--- config.mk ---
export PLATFORM = ihp-sg13g2
export DESIGN_NAME = rv64g_l1_vlsu_refill_engine
export DESIGN_NICKNAME = d
export VERILOG_FILES = /design/src/rtl/rv64g_l1_vlsu_refill_engine.sv
export SDC_FILE = /design/constraint.sdc
export NUM_CORES = 1
export LEC_CHECK = 0
export ABC_CLOCK_PERIOD_IN_PS = 1400
export BUFFER_PORTS_ARGS = -buffer_cell sg13g2_buf_4
export CORE_ASPECT_RATIO = 0.8
export CORE_MARGIN = 20
export CORE_UTILIZATION = 40
export DETAILED_ROUTE_END_ITERATION = 7
export PLACE_DENSITY = 0.87
export SETUP_SLACK_MARGIN = 0.1
export SLEW_MARGIN = 30
export SYNTH_ARGS = -nofsm -noshare
export SYNTH_HDL_FRONTEND = slang
export SYNTH_SLANG_ARGS = --single-unit
--- constraint.sdc ---
create_clock -name clk_i -period 1.4 [get_ports clk_i]
set_clock_uncertainty 0.15 [all_clocks]
set_input_delay 0.21 -clock clk_i [delete_from_list [all_inputs] [get_ports clk_i]]
set_output_delay 0.21 -clock clk_i [all_outputs]
set_load 0.01 [all_outputs]
--- src/rtl/rv64g_l1_vlsu_refill_engine.sv ---
// ---------------------------------------------------------------------------
// rv64g_l1_vlsu_refill_engine
//
// Single-outstanding L1 line refill engine sitting behind the VLSU miss
// handler. One request is accepted in IDLE, turned into a TileLink-C
// AcquireBlock on channel A, the 8-beat GrantData on channel D is streamed
// into the data-array fill port, tag/permission is committed, GrantAck is
// sent on channel E and refill_done_o is pulsed back to the miss handler.
//
// Ports
//   clk_i, rst_ni            clock, asynchronous active-low reset
//   refill_*                 request from / completion to the miss handler
//   busy_o                   high whenever a transaction is in flight
//   a_*                      TileLink channel A (AcquireBlock)
//   d_*                      TileLink channel D (GrantData)
//   e_*                      TileLink channel E (GrantAck)
//   fill_*                   L1 data-array beat writes and tag/state commit
//
// state  | meaning
// -------+---------------------------------------------------------------
// IDLE   | waiting for refill_req_i; captures line address and write intent
// ACQ    | AcquireBlock held on channel A until accepted
// GRANT  | consuming 8 GrantData beats, writing good beats to the fill port
// ACK    | GrantAck held on channel E until accepted
// DONE   | one-cycle completion pulse with error status and tag commit
// ---------------------------------------------------------------------------
module rv64g_l1_vlsu_refill_engine #(
  parameter int unsigned      TAG_W     = 53,
  parameter int unsigned      INDEX_W   = 5,
  parameter int unsigned      SRC_W     = 4,
  parameter int unsigned      SINK_W    = 4,
  parameter logic [SRC_W-1:0] SOURCE_ID = SRC_W'(2)
) (
  input  logic               clk_i,
  input  logic               rst_ni,

  input  logic               refill_req_i,
  input  logic [63:0]        refill_addr_i,
  input  logic               refill_write_i,
  output logic               refill_done_o,
  output logic               refill_err_o,
  output logic               busy_o,

  output logic               a_valid_o,
  input  logic               a_ready_i,
  output logic [2:0]         a_opcode_o,
  output logic [2:0]         a_param_o,
  output logic [3:0]         a_size_o,
  output logic [SRC_W-1:0]   a_source_o,
  output logic [63:0]        a_address_o,

  input  logic               d_valid_i,
  output logic               d_ready_o,
  input  logic [2:0]         d_opcode_i,
  input  logic [1:0]         d_param_i,
  input  logic [SRC_W-1:0]   d_source_i,
  input  logic [SINK_W-1:0]  d_sink_i,
  input  logic               d_denied_i,
  input  logic               d_corrupt_i,
  input  logic [63:0]        d_data_i,

  output logic               e_valid_o,
  input  logic               e_ready_i,
  output logic [SINK_W-1:0]  e_sink_o,

  output logic               fill_we_o,
  output logic [INDEX_W-1:0] fill_index_o,
  output logic [2:0]         fill_beat_o,
  output logic [63:0]        fill_data_o,
  output logic               fill_commit_o,
  output logic [TAG_W-1:0]   fill_tag_o,
  output logic [1:0]         fill_perm_o
);

  localparam int unsigned LINE_W = TAG_W + INDEX_W;

  localparam logic [2:0] OP_ACQUIRE_BLOCK = 3'd6;
  localparam logic [2:0] OP_GRANT_DATA    = 3'd5;
  localparam logic [3:0] LINE_SIZE_LOG2   = 4'd6;

  typedef enum logic [2:0] {
    S_IDLE,
    S_ACQ,
    S_GRANT,
    S_ACK,
    S_DONE
  } state_e;

  state_e              state_q, state_d;
  logic [LINE_W-1:0]   line_q;
  logic                write_q;
  logic [2:0]          beat_q;
  logic                err_q;
  logic [SINK_W-1:0]   sink_q;
  logic [1:0]          cap_q;

  logic                d_fire;
  logic                beat_ok;

  // Offset bits inside the line carry no meaning for a whole-line refill.
  logic unused_addr_bits;
  assign unused_addr_bits = ^refill_addr_i[63-LINE_W:0];

  // Every beat presented in GRANT is consumed, even a malformed one, so the
  // beat counter stays aligned with the responder's 8-beat burst.
  assign d_fire  = (state_q == S_GRANT) && d_valid_i;
  assign beat_ok = (d_opcode_i == OP_GRANT_DATA) && (d_source_i == SOURCE_ID);

  // ---------------------------------------------------------------------
  // State register
  // ---------------------------------------------------------------------
  always_ff @(posedge clk_i or negedge rst_ni) begin
    if (!rst_ni) begin
      state_q <= S_IDLE;
    end else begin
      state_q <= state_d;
    end
  end

  // ---------------------------------------------------------------------
  // Next-state and handshake outputs
  // ---------------------------------------------------------------------
  always_comb begin
    state_d       = state_q;
    busy_o        = 1'b1;
    a_valid_o     = 1'b0;
    d_ready_o     = 1'b0;
    e_valid_o     = 1'b0;
    refill_done_o = 1'b0;
    refill_err_o  = 1'b0;
    fill_commit_o = 1'b0;

    case (state_q)
      S_IDLE: begin
        busy_o = 1'b0;
        if (refill_req_i) begin
          state_d = S_ACQ;
        end
      end
      S_ACQ: begin
        a_valid_o = 1'b1;
        if (a_ready_i) begin
          state_d = S_GRANT;
        end
      end
      S_GRANT: begin
        d_ready_o = 1'b1;
        if (d_valid_i && (beat_q == 3'd7)) begin
          state_d = S_ACK;
        end
      end
      S_ACK: begin
        e_valid_o = 1'b1;
        if (e_ready_i) begin
          state_d = S_DONE;
        end
      end
      S_DONE: begin
        refill_done_o = 1'b1;
        refill_err_o  = err_q;
        fill_commit_o = !err_q;
        state_d       = S_IDLE;
      end
      default: begin
        state_d = S_IDLE;
      end
    endcase
  end

  // ---------------------------------------------------------------------
  // Transaction context: line address, intent, beat count, error, grant info
  // ---------------------------------------------------------------------
  always_ff @(posedge clk_i or negedge rst_ni) begin
    if (!rst_ni) begin
      line_q  <= '0;
      write_q <= 1'b0;
      beat_q  <= 3'd0;
      err_q   <= 1'b0;
      sink_q  <= '0;
      cap_q   <= 2'd0;
    end else begin
      if ((state_q == S_IDLE) && refill_req_i) begin
        line_q  <= refill_addr_i[63 -: LINE_W];
        write_q <= refill_write_i;
        // Clear the previous grant so a bad first beat cannot leak stale
        // sink/cap values into this transaction.
        sink_q  <= '0;
        cap_q   <= 2'd0;
      end

      if (d_fire) begin
        beat_q <= beat_q + 3'd1;
        if (!beat_ok || d_denied_i || d_corrupt_i) begin
          err_q <= 1'b1;
        end
        if (beat_ok && (beat_q == 3'd0)) begin
          sink_q <= d_sink_i;
          cap_q  <= d_param_i;
        end
      end

      if (state_q == S_DONE) begin
        err_q <= 1'b0;
      end
    end
  end

  // ---------------------------------------------------------------------
  // Channel payloads
  // ---------------------------------------------------------------------
  assign a_opcode_o  = OP_ACQUIRE_BLOCK;
  assign a_size_o    = LINE_SIZE_LOG2;
  assign a_source_o  = SOURCE_ID;
  assign a_param_o   = {2'b00, write_q};
  assign a_address_o = {line_q, {(64 - LINE_W){1'b0}}};

  assign e_sink_o    = sink_q;

  // Fill write is combinational with the D handshake so no beat buffer is
  // needed; data is gated so the port reads zero when no write is in flight.
  assign fill_we_o    = d_fire && beat_ok;
  assign fill_beat_o  = beat_q;
  assign fill_data_o  = fill_we_o ? d_data_i : 64'd0;
  assign fill_index_o = line_q[INDEX_W-1:0];
  assign fill_tag_o   = line_q[LINE_W-1:INDEX_W];
  assign fill_perm_o  = cap_q;

endmodule

==> results of run 1 <==
## kinds of logic (layout without fill, tap and decap cells)
kind of cell / Yosys count / count (layout) / synth area share, %
compound gates: 2 / 2 / 0.359
xor+xnor: 3 / 3 / 0.663
buf+inv: 97 / 504 / 12.8
flops: 72 / 72 / 53.7
mux: 66 / 66 / 18.5
other cells: 2 / 19 / 0.221
simple gates: 97 / 97 / 13.7
## worst max path at each step
stage                            to  slack (ns)  depth (start not counted)
floorplan           fill_data_o[10]        0.17                          6
global placement    fill_data_o[39]       -0.07                          8
detailed placement  fill_data_o[30]       -0.11                          8
CTS                 fill_data_o[30]       -0.20                          7
global route             line_q[24]       -0.36                         12
finish                   line_q[24]       -0.32                         12
## where the power goes
group | total, W | internal, W | switching (W)
Combinational | 0.00499 | 0.00314 | 0.00185
Clock | 0.00250 | 0.00172 | 0.000774
Sequential | 0.00478 | 0.00409 | 0.000695
Total | 0.0123 | 0.00895 | 0.00332
## tightest hold or removal path, cell delays in order
cell	delay, ns
buf_4	0.06
nor3_1	0.05
a221oi_1	0.10
## final cells by class
type	instances	area, sq um	area share, %
flip-flops and latches	72	3530	24.1
clock buffers	17	749	5.13
inverters	3	21.8	0.149
tie cells	19	138	0.944
multi-input cells	168	2250	15.4
clock inverters	8	43.5	0.298
repair buffers	476	7890	54.0
## cell usage in the layout, fill, tap and decap left out, types with 3 or more instances in the layout
master | netlist | routed
inv_1 | 3 | 10
buf_8 | 6 | 80
buf_1 | 78 | 26
and2_2 | 0 | 27
nor3_1 | 4 | 3
nand2b_1 | 4 | 4
and2_1 | 76 | 49
dfrbpq_1 | 72 | 71
mux2_1 | 65 | 65
buf_2 | 5 | 8
tielo | 1 | 14
buf_16 | 0 | 28
dlygate4sd3_1 | 0 | 68
tiehi | 1 | 5
buf_4 | 5 | 283
## per-stage QoR
stage                     setup WS (ns)  std cells
after global placement          -0.0671        647
after floorplan                   0.170        356
after CTS                        -0.197        750
after global routing             -0.358        763
after detailed placement         -0.106        647
final                            -0.318        763
## flip-flops by register name (all words and copies together) (netlist names)
register / flops
write_q: 1
err_q: 1
fill_beat_o: 3
state_q: 3
line_q: 58
fill_perm_o: 2
e_sink_o: 4
## layer usage
metal   wire length [microns]  vias to the layer above  share of wire [%]  GRT usage, %
Metal5                     24                        -              0.068             0
Metal4                   2080                        2                5.9         0.240
Metal3                  12600                      230                 36          18.7
Metal2                  20700                     2383                 58          40.2
Metal1                      -                     1917                  -             -
## timing repair
action                     4_1_cts  5_1_grt
hold endpoints to repair        68        0
hold buffers                    68        0
setup buffers                   10       13
gates resized for setup         77       79
setup endpoints to repair       70      138
pin swaps                       44       25
==> summary.md, run 1 <==
| Metric | Value |
|---|---|
| Worst-path maximum fanout | 6 |
| Failing checks | fanout limit, setup timing |
| Final WL | 35300 microns |
| CP top delay family | buffers and inverters |
| Post-route ant nets | 0 |
| Yosys reg bits | 72 |
| Reg2reg start | state_q[2] |
| Remaining global-route overflow | 0 |
| Most numerous cell in the Yosys netlist | buf_1 |
| All-Layer GR Usage | 14.1% |
| Relative slew slack | 89.7% |
| Die Y | 155 microns |
| Worst EP required | 1.41 ns |
| Setup Viol. Count Final | 137 |
| Largest net degree at the start of global routing | 17 |
| Via count | 4532 |
| Syn avg cell area | 19.4 sq um |
| YS warnings | 1 |
| Post-Syn Instances | 339 |
| Sequential area share after synthesis | 53.7% |
| Startpoint types | flop |
| Vias per inst | 5.94 |
| Tcrit/Tclk final | 123% |
| WHS Endpoint | err_q |
| CP max stage delay | 0.19 ns |
| Post-layout util | 93.2% |
| R2R depth | 12 |
| Lkg Pwr | 324 nW |
| Critical Path Sink Type | flop |
| # nets final | 907 |
| Worst Tran Pin Value | 0.259 ns |
| PnR worst setup slack | -0.318 ns |
| Number of port buffers | about 340 |
| Worst R2R End | line_q[24] |
| Synth top area share | 53.7% |
| Synth area leader | dfrbpq_1 |
| ANT cells | 0 |
| Rows | 29 |
| CP dominant cell by count | buf_1 |
| DP Area | 11300 sq um |
| Post-synthesis cell area | 6570 sq um |
| VDD IR max | about 0.009 V |
| IO Pins | 367 |
| Top cells by area, synth | dfrbpq_1 (54%), mux2_1 (18%), and2_1 (10%) |
| Htree depth | 4 |
| 1st-pass router iterations | 4 |
| Post-synth top cells | buf_1 (78), and2_1 (76), dfrbpq_1 (72), mux2_1 (65), buf_8 (6) |
| CTS Sinks | 72 |
| Buf/Inv on CP | 9 |
| Hold Crit Start | d_corrupt_i |
| Synthesis-to-layout area growth | 122% |
| CTS Root Cell | buf_8 |
| Max-Cap Viols | 0 |
| Core ar. | 15700 sq um |
| Hold Path Class | in2reg |
| Hold depth | 3 |
| CTS Buffer Depth | 2 |
| Fin. Hold Viols | 0 |
| Main flop type after synthesis | dfrbpq_1 |
| Num CTS Buffers | 17 |
| Setup TNS | -32.49 ns |
| Pins over their fanout limit | 1 |
| Die width | approximately 180 microns |
| Reg2reg setup slack | -0.32 ns |
| Power density over the cells | 840 nW/um^2 |
| Status | finished, violations left |
| Avg WL per Cell | about 46 microns |
| Fillcell total | ~290 |
| Worst skew pair latency | 0.29 ns |
| Power Total | 0.0123 W |
| RSZ-0062 raised after global routing | true |
| CP Data Arrival Time | 1.73 ns |
| Die area | 28300 sq um |
| First-pass GRT wire length | between 40000 and 50000 microns |
| Initial antenna violation count | 0 |
| Origin of the worst setup path | state_q[2] |
| Fin crit period | 1.72 ns |
| DRC | 0 |
| Starting Density | 41.9% |
| Share of cells above drive strength 1 | around 57% |
| Clock slew at reported path FFs | approximately 0.03 ns |
| Worst Hold Slack | approximately 0.053 ns |
| Vias in the first global route | 4345 |
| Crit-path cells | nor2_2, buf_1, buf_1, buf_1, buf_1, buf_1, buf_2, nand3b_1, buf_8, buf_8, buf_16, mux2_1 |
| Fin area | 14600 sq um |
| Max Freq | ~580 MHz |
| CTS tree | done |
| Slowest CP cell | dfrbpq_1 |
| Max-slew violations | 0 |
| TAP cells | 0 |
| DP HPWL | 21200 microns |
| WS Path Type | reg2reg |
| DRT iter0 DRCs | 358 |
| Final GP Congestion | 0.626 |
| Netlist cell types | 27 |
(Power assumes the default switching activity.)
==> run 2, diff against run 1 <==
--- a/config.mk
+++ b/config.mk
@@ -7,9 +7,11 @@
 export LEC_CHECK = 0
 export ABC_CLOCK_PERIOD_IN_PS = 1400
 export BUFFER_PORTS_ARGS = -buffer_cell sg13g2_buf_4
+export CELL_PAD_IN_SITES_DETAIL_PLACEMENT = 1
+export CELL_PAD_IN_SITES_GLOBAL_PLACEMENT = 1
 export CORE_ASPECT_RATIO = 0.8
-export CORE_MARGIN = 20
-export CORE_UTILIZATION = 40
+export CORE_MARGIN = 30
+export CORE_UTILIZATION = 29
 export DETAILED_ROUTE_END_ITERATION = 7
 export PLACE_DENSITY = 0.87
 export SETUP_SLACK_MARGIN = 0.1
==> run 2 against run 1 <==
  * Clock power hardly changed
  * Hold slack got worse by 0.024 ns
  * Register-to-register slack improved by 0.32 ns
  * Global-route usage is 4.2 points lower
  * Count of clock-buffer cells in the layout unchanged
  * Final area is 0.35% lower
  * The run still ends with fanout limit, setup timing unresolved
  * Non-clock buffer count fell by 3
  * Wire length barely moved
==> summary.md, run 2 (synthesis gave the netlist of run 1 again) <==
| Metric | Value |
|---|---|
| Synthesis-to-layout area growth | 122% |
| Flop pwr share | 38.8% (-0.2 points) |
| Number of flip-flops under the largest register name | 58 (unchanged) |
| Clock Power Share | 20.3% (about the same) |
| Fillcell total | 1251 (+330%) |
| Reg2reg start | state_q[0] |
| DP HPWL | 26400 microns (+24%) |
| Commonest non-fill, non-tap cell in the layout | buf_4 |
| Relative slew slack | 90.3% (+0.66 points) |
| Largest net degree at the start of global routing | 17 (unchanged) |
| Rows | 35 (+21%) |
| Critical Path Sink Type | output pin |
| Origin of the worst setup path | state_q[0] |
| Worst EP required | 1.04 ns (-0.37 ns) |
| Avg WL per Cell | 46.5 microns (+0.34%) |
| Worst skew pair latency | 0.29 ns (about the same) |
| Clock slew at reported path FFs | 0.03 ns (about the same) |
| TAP cells | 0 (unchanged) |
| Setup Viol. Count Final | 70 (-49%) |
| Num CTS Buffers | 17 (unchanged) |
| Tcrit/Tclk final | 118% (-4.7 points) |
| Vias per inst | 5.23 (-12%) |
| Max-Cap Viols | 0 (unchanged) |
| DRC | 0 (unchanged) |
| 1st-pass router iterations | 4 (unchanged) |
| Most flop-heavy register | line_q |
| DP Cell Count | 653 (+0.93%) |
| Core ar. | 22200 sq um (+42%) |
| Worst-path maximum fanout | 8 (+2) |
| Post-route ant nets | 0 (unchanged) |
| Fin. Hold Viols | 0 (unchanged) |
| Status | finished, violations left |
| Dpl ws | -0.164 ns (-0.0579 ns) |
| NetSw | 0.00322 W (-3.1%) |
| Final GP Congestion | 0.621 (-0.77%) |
| Pins over their fanout limit | 1 (unchanged) |
| Starting Density | 29.6% (-12 points) |
| Setup TNS | -14.20 ns (+18.29 ns) |
| # nets final | 904 (-0.33%) |
| Most frequent cells in the layout | buf_4 (290), buf_8 (73), dfrbpq_1 (70) |
| Die Y | 195 microns (+26%) |
| CTS tree | done |
| Remaining global-route overflow | 0 (unchanged) |
| Die area | 44400 sq um (+57%) |
| Fin cells | 760 (-0.39%) |
| CTS Buffer Depth | 2 (unchanged) |
| Max-slew violations | 0 (unchanged) |
| Post-layout util | 65.5% (-28 points) |
| WS Path Type | reg2out |
| ANT cells | 0 (unchanged) |
| Number of port buffers | 341 (unchanged) |
| Startpoint types | flop |
| Worst Tran Pin Value | 0.243 ns (-0.0166 ns) |
| Hold Crit Start | d_denied_i |
| Power density over the cells | 838 nW/um^2 (-0.23%) |
| DRT iter0 DRCs | 250 (-30%) |
| Lkg Pwr | 615 nW (+90%) |
| Reg2reg setup slack | 0 ns (+0.32 ns) |
| Comb power frac | 40.9% (+0.2 points) |
| PnR worst setup slack | -0.253 ns (+0.0651 ns) |
| All-Layer GR Usage | 9.94% (-4.2 points) |
| Vias in the first global route | 4283 (-1.4%) |
| IO Pins | 367 (unchanged) |
| Failing checks | fanout limit, setup timing |
| Share of cells above drive strength 1 | 56.3% (-0.43 points) |
| Die width | 228 microns (+25%) |
| Power Total | 0.0122 W (-0.57%) |
| Htree depth | 4 (unchanged) |
| Final WL | 35300 microns (about the same) |
| CTS Sinks | 72 (unchanged) |
| First-pass GRT wire length | 45800 microns (+8.3%) |
| Initial antenna violation count | 0 (unchanged) |
| Fin crit period | 1.65 ns (-0.0651 ns) |
| CP Data Arrival Time | 1.29 ns (-0.44 ns) |
| Max Freq | 605 MHz (+3.9%) |
| Sw Ratio | 26.4% (-0.69 points) |
| Hold Path Class | in2reg |
| Via count | 3975 (-12%) |
| RSZ-0062 raised after global routing | true |
| VDD IR max | 0.0110 V (+22%) |
| Int Pwr | 0.00898 W (+0.37%) |
| CTS Root Cell | buf_8 |
[run 2: cell count changes in the layout (fill, tap and decap cells not counted), sizes merged]
cell | before | now
buf | 425 | 421
dlygate4sd3 | 68 | 69
[run 2: final timing paths]
kind                       cells past startpoint               to
setup / recovery                               7  fill_data_o[25]
hold / removal                                 3            err_q
setup reg to reg                              10       line_q[20]
hold reg to reg                                1   fill_beat_o[2]
max in group asynchronous                      4       line_q[46]
min in group asynchronous                      2       line_q[27]
[run 2: critical path, stage by stage, from the launching register on]
cell      delay, ns
dfrbpq_2       0.19
nor2_2         0.08
and3_2         0.16
and2_2         0.17
buf_8          0.12
buf_16         0.07
and2_1         0.11
buf_8          0.09
[run 2: area by class of cell]
| class | count | area (sq um) | share of cell area [%] |
|---|---|---|---|
| clock buffer | 17 | 749 | 5.15 |
| clock inverter | 8 | 43.5 | 0.299 |
| inverter | 3 | 16.3 | 0.112 |
| multi-input combinational | 168 | 2240 | 15.4 |
| sequential | 72 | 3530 | 24.2 |
| tie | 19 | 138 | 0.947 |
| timing repair buffer | 473 | 7850 | 53.9 |
[run 2: metrics by stage]
stage	cell area, sq um	hold slack, ns
floorplan	6690	0.130
global placement	11200	0.158
detailed placement	11200	0.164
CTS	13800	0.0224
global route	14600	0.0336
finish	14600	0.0291
[run 2: what timing repair did]
item                       in CTS  in global routing
hold buffers                   69                  0
setup buffers                   2                 11
pin swaps                      43                 15
hold endpoints to repair       70                  0
resized for setup              73                 86
setup endpoints to repair      71                130
[run 2: routing by layer]
layer	global-route usage [%]	routed length, microns	part of all wire, %	vias to the layer above
Metal1	-	-	-	1909
Metal2	29.6	23400	66	2028
Metal3	11.7	11600	33	38
Metal4	0.232	390	1.1	0
Metal5	0	0	0	-
[run 2: power groups by stage]
stage	clock network [W]	registers (W)	logic, W
3_5_place_dp	0	0.00469	0.00416
6_report	0.00247	0.00473	0.00499
2_1_floorplan	0	0.00462	0.00155
4_1_cts	0.00249	0.00468	0.00435
5_1_grt	0.00258	0.00482	0.00526
3_3_place_gp	0	0.00463	0.00406
==> run 3, diff against run 2 <==
--- a/config.mk
+++ b/config.mk
@@ -14,7 +14,7 @@
 export CORE_UTILIZATION = 29
 export DETAILED_ROUTE_END_ITERATION = 7
 export PLACE_DENSITY = 0.87
-export SETUP_SLACK_MARGIN = 0.1
+export SETUP_SLACK_MARGIN = 0.02
 export SLEW_MARGIN = 30
 export SYNTH_ARGS = -nofsm -noshare
 export SYNTH_HDL_FRONTEND = slang
==> run 3 against run 2 <==
  * Combinational power down 12%
  * Final cell count shrank 1.1%
  * Count of clock-buffer cells in the layout is the same
  * Sequential power about the same
  * Sequential share of layout area up 1.0 points
  * Clock power about the same
  * The run still ends with fanout limit, setup timing unresolved
==> summary.md, run 3 (synthesis gave the netlist of run 1 again) <==
| Metric | Value |
|---|---|
| Status | finished, violations left |
| Failing checks | fanout limit, setup timing |
| Comb power frac | 38.0% (-2.9 points) |
| CTS tree | done |
| Max-Cap Viols | 0 (unchanged) |
| Commonest non-fill, non-tap cell in the layout | buf_4 |
| Post-layout util | 62.9% (-2.7 points) |
| TAP cells | 0 (unchanged) |
| Flop pwr share | 40.7% (+1.9 points) |
| Worst EP required | 1.04 ns (about the same) |
| Buf/Inv on CP | 3 (unchanged) |
| Final WL | 34000 microns (-3.9%) |
| Die Y | 195 microns (unchanged) |
| ANT cells | 0 (unchanged) |
| Die width | 228 microns (unchanged) |
| Clock Power Share | 21.3% (+1.0 points) |
| Dpl ws | -0.164 ns (unchanged) |
| DRT iter0 DRCs | 236 (-5.6%) |
| Vias in the first global route | 4287 (+0.093%) |
| Crit-path cells | nor2_2, and3_2, and2_2, buf_8, buf_8, and2_2, buf_8 |
| Rows | 35 (unchanged) |
| Setup TNS | -14.00 ns (+0.199 ns) |
| Num CTS Buffers | 17 (unchanged) |
| Power density over the cells | 830 nW/um^2 (-0.99%) |
| Core ar. | 22200 sq um (unchanged) |
| DP HPWL | 26400 microns (unchanged) |
| Final GP Congestion | 0.621 (unchanged) |
| Hold Path Class | in2reg |
| Worst Tran Pin Value | 0.241 ns (-0.00163 ns) |
| IO Pins | 367 (unchanged) |
| Worst skew pair latency | 0.29 ns (about the same) |
| Number of flip-flops under the largest register name | 58 (unchanged) |
| CTS Root Cell | buf_8 |
| Via count | 3934 (-1.0%) |
| Starting Density | 29.6% (unchanged) |
| NetSw | 0.00308 W (-4.2%) |
| Fin. Hold Viols | 0 (unchanged) |
| Grt Metal4 use | 0.309% (+0.077 points) |
| CP dominant cell by count | buf_8 |
| DP Cell Count | 653 (unchanged) |
| Most frequent cells in the layout | buf_4 (294), dfrbpq_1 (70), dlygate4sd3_1 (69) |
| Remaining global-route overflow | 0 (unchanged) |
| Pins over their fanout limit | 1 (unchanged) |
| All-Layer GR Usage | 9.79% (-0.15 points) |
| Avg WL per Cell | 45.2 microns (-2.8%) |
| CP Data Arrival Time | 1.28 ns (about the same) |
| Most flop-heavy register | line_q |
| Sw Ratio | 26.6% (+0.22 points) |
| # nets final | 896 (-0.88%) |
| Max-slew violations | 0 (unchanged) |
| Synthesis-to-layout area growth | 113% |
| Number of port buffers | 341 (unchanged) |
| Clock slew at reported path FFs | 0.03 ns (about the same) |
| WS Path Type | reg2out |
| Share of cells above drive strength 1 | 54.5% (-1.8 points) |
| Largest net degree at the start of global routing | 17 (unchanged) |
| Fin crit period | 1.64 ns (-0.0107 ns) |
| Setup Viol. Count Final | 70 (unchanged) |
| Grt Metal2 use | 28.9% (-0.77 points) |
| Initial antenna violation count | 0 (unchanged) |
| Metal3 usage | 11.8% (+0.015 points) |
| PnR worst setup slack | -0.242 ns (+0.0107 ns) |
| Post-route ant nets | 0 (unchanged) |
| VDD IR max | 0.0118 V (+7.5%) |
| CP max stage delay | 0.19 ns (about the same) |
| DRC | 0 (unchanged) |
| RSZ-0062 raised after global routing | true |
| Int Pwr | 0.00851 W (-5.3%) |
| 1st-pass router iterations | 4 (unchanged) |
| Max Freq | 609 MHz (+0.65%) |
| Die area | 44400 sq um (unchanged) |
| Lkg Pwr | 643 nW (+4.5%) |
| GR peak layer | Metal2 |
| Worst-path maximum fanout | 5 (-3) |
| Startpoint types | flop |
| Tcrit/Tclk final | 117% (-0.76 points) |
| CTS Buffer Depth | 2 (unchanged) |
| Slowest CP cell | dfrbpq_2 |
| CTS Sinks | 72 (unchanged) |
| Relative slew slack | 90.4% (about the same) |
| CP top delay family | simple AND/OR/NAND/NOR gates |
| Vias per inst | 5.23 (about the same) |
| First-pass GRT wire length | 45200 microns (-1.4%) |
| Fin cells | 752 (-1.1%) |
| Critical Path Sink Type | output pin |
| Htree depth | 4 (unchanged) |
## run 3: changes by cell type in the layout (fill, tap and decap cells not counted)
cell     change
buf_8       -11
buf_16      -10
buf_1        +5
and2_1       +4
and2_2       -4
buf_2        +4
buf_4        +4
nor2b_1      +1
nor2b_2      -1
## run 3: final timing paths
check / start / endpoint / slack, ns / cells past startpoint
worst min register to register: fill_beat_o[2] / fill_beat_o[2] / 0.17 / 1
worst max register to register: state_q[0] / line_q[21] / 0.08 / 8
min in group asynchronous: rst_ni / line_q[27] / 0.39 / 2
max in group asynchronous: rst_ni / line_q[46] / 0.25 / 4
worst max-delay path: state_q[0] / fill_data_o[8] / -0.24 / 7
worst min-delay path: d_denied_i / err_q / 0.03 / 3
## run 3: worst reg2reg max path: cells and delay by family (launching register included)
family                 cells  stage delay (ns)
buffers and inverters      5             0.53
flip-flops                 1             0.19
multiplexers               1             0.16
AND/OR/NAND/NOR            2             0.17
## run 3: cell type report
class | count | area [sq um]
Timing Repair Buffer | 465 | 7260
Sequential cell | 72 | 3530
Fill cell | 1273 | 8260
Multi-Input combinational cell | 168 | 2230
Inverter | 3 | 16.3
Clock inverter | 8 | 43.5
Tie cell | 19 | 138
Clock buffer | 17 | 749
## run 3: power groups by stage
| stage | registers [W] | logic (W) | clock network [W] |
|---|---|---|---|
| 6_report | 0.00472 | 0.00440 | 0.00247 |
| 5_1_grt | 0.00481 | 0.00466 | 0.00259 |
| 4_1_cts | 0.00468 | 0.00432 | 0.00249 |
| 3_5_place_dp | 0.00469 | 0.00416 | 0 |
| 3_3_place_gp | 0.00463 | 0.00406 | 0 |
| 2_1_floorplan | 0.00462 | 0.00155 | 0 |
## run 3: repair_timing
action	4_1_cts	5_1_grt
hold buffers	69	0
setup buffers	2	5
pin swaps	43	13
setup endpoints to repair	70	85
endpoints found under the hold margin	70	0
gates resized for setup	68	34
## run 3: metal layers
layer   vias up  wire (microns)
Metal5        -               0
Metal2     2003           22200
Metal4        0             348
Metal3       35           11400
Metal1     1896               -
## run 3: per-stage QoR
step           hold slack, ns  area, sq um  power (W)
4_1_cts                0.0224        13800     0.0115
6_report               0.0286        14000     0.0116
3_3_place_gp            0.158        11200    0.00869
2_1_floorplan           0.130         6690    0.00617
5_1_grt                0.0292        14000     0.0121
3_5_place_dp            0.164        11200    0.00885
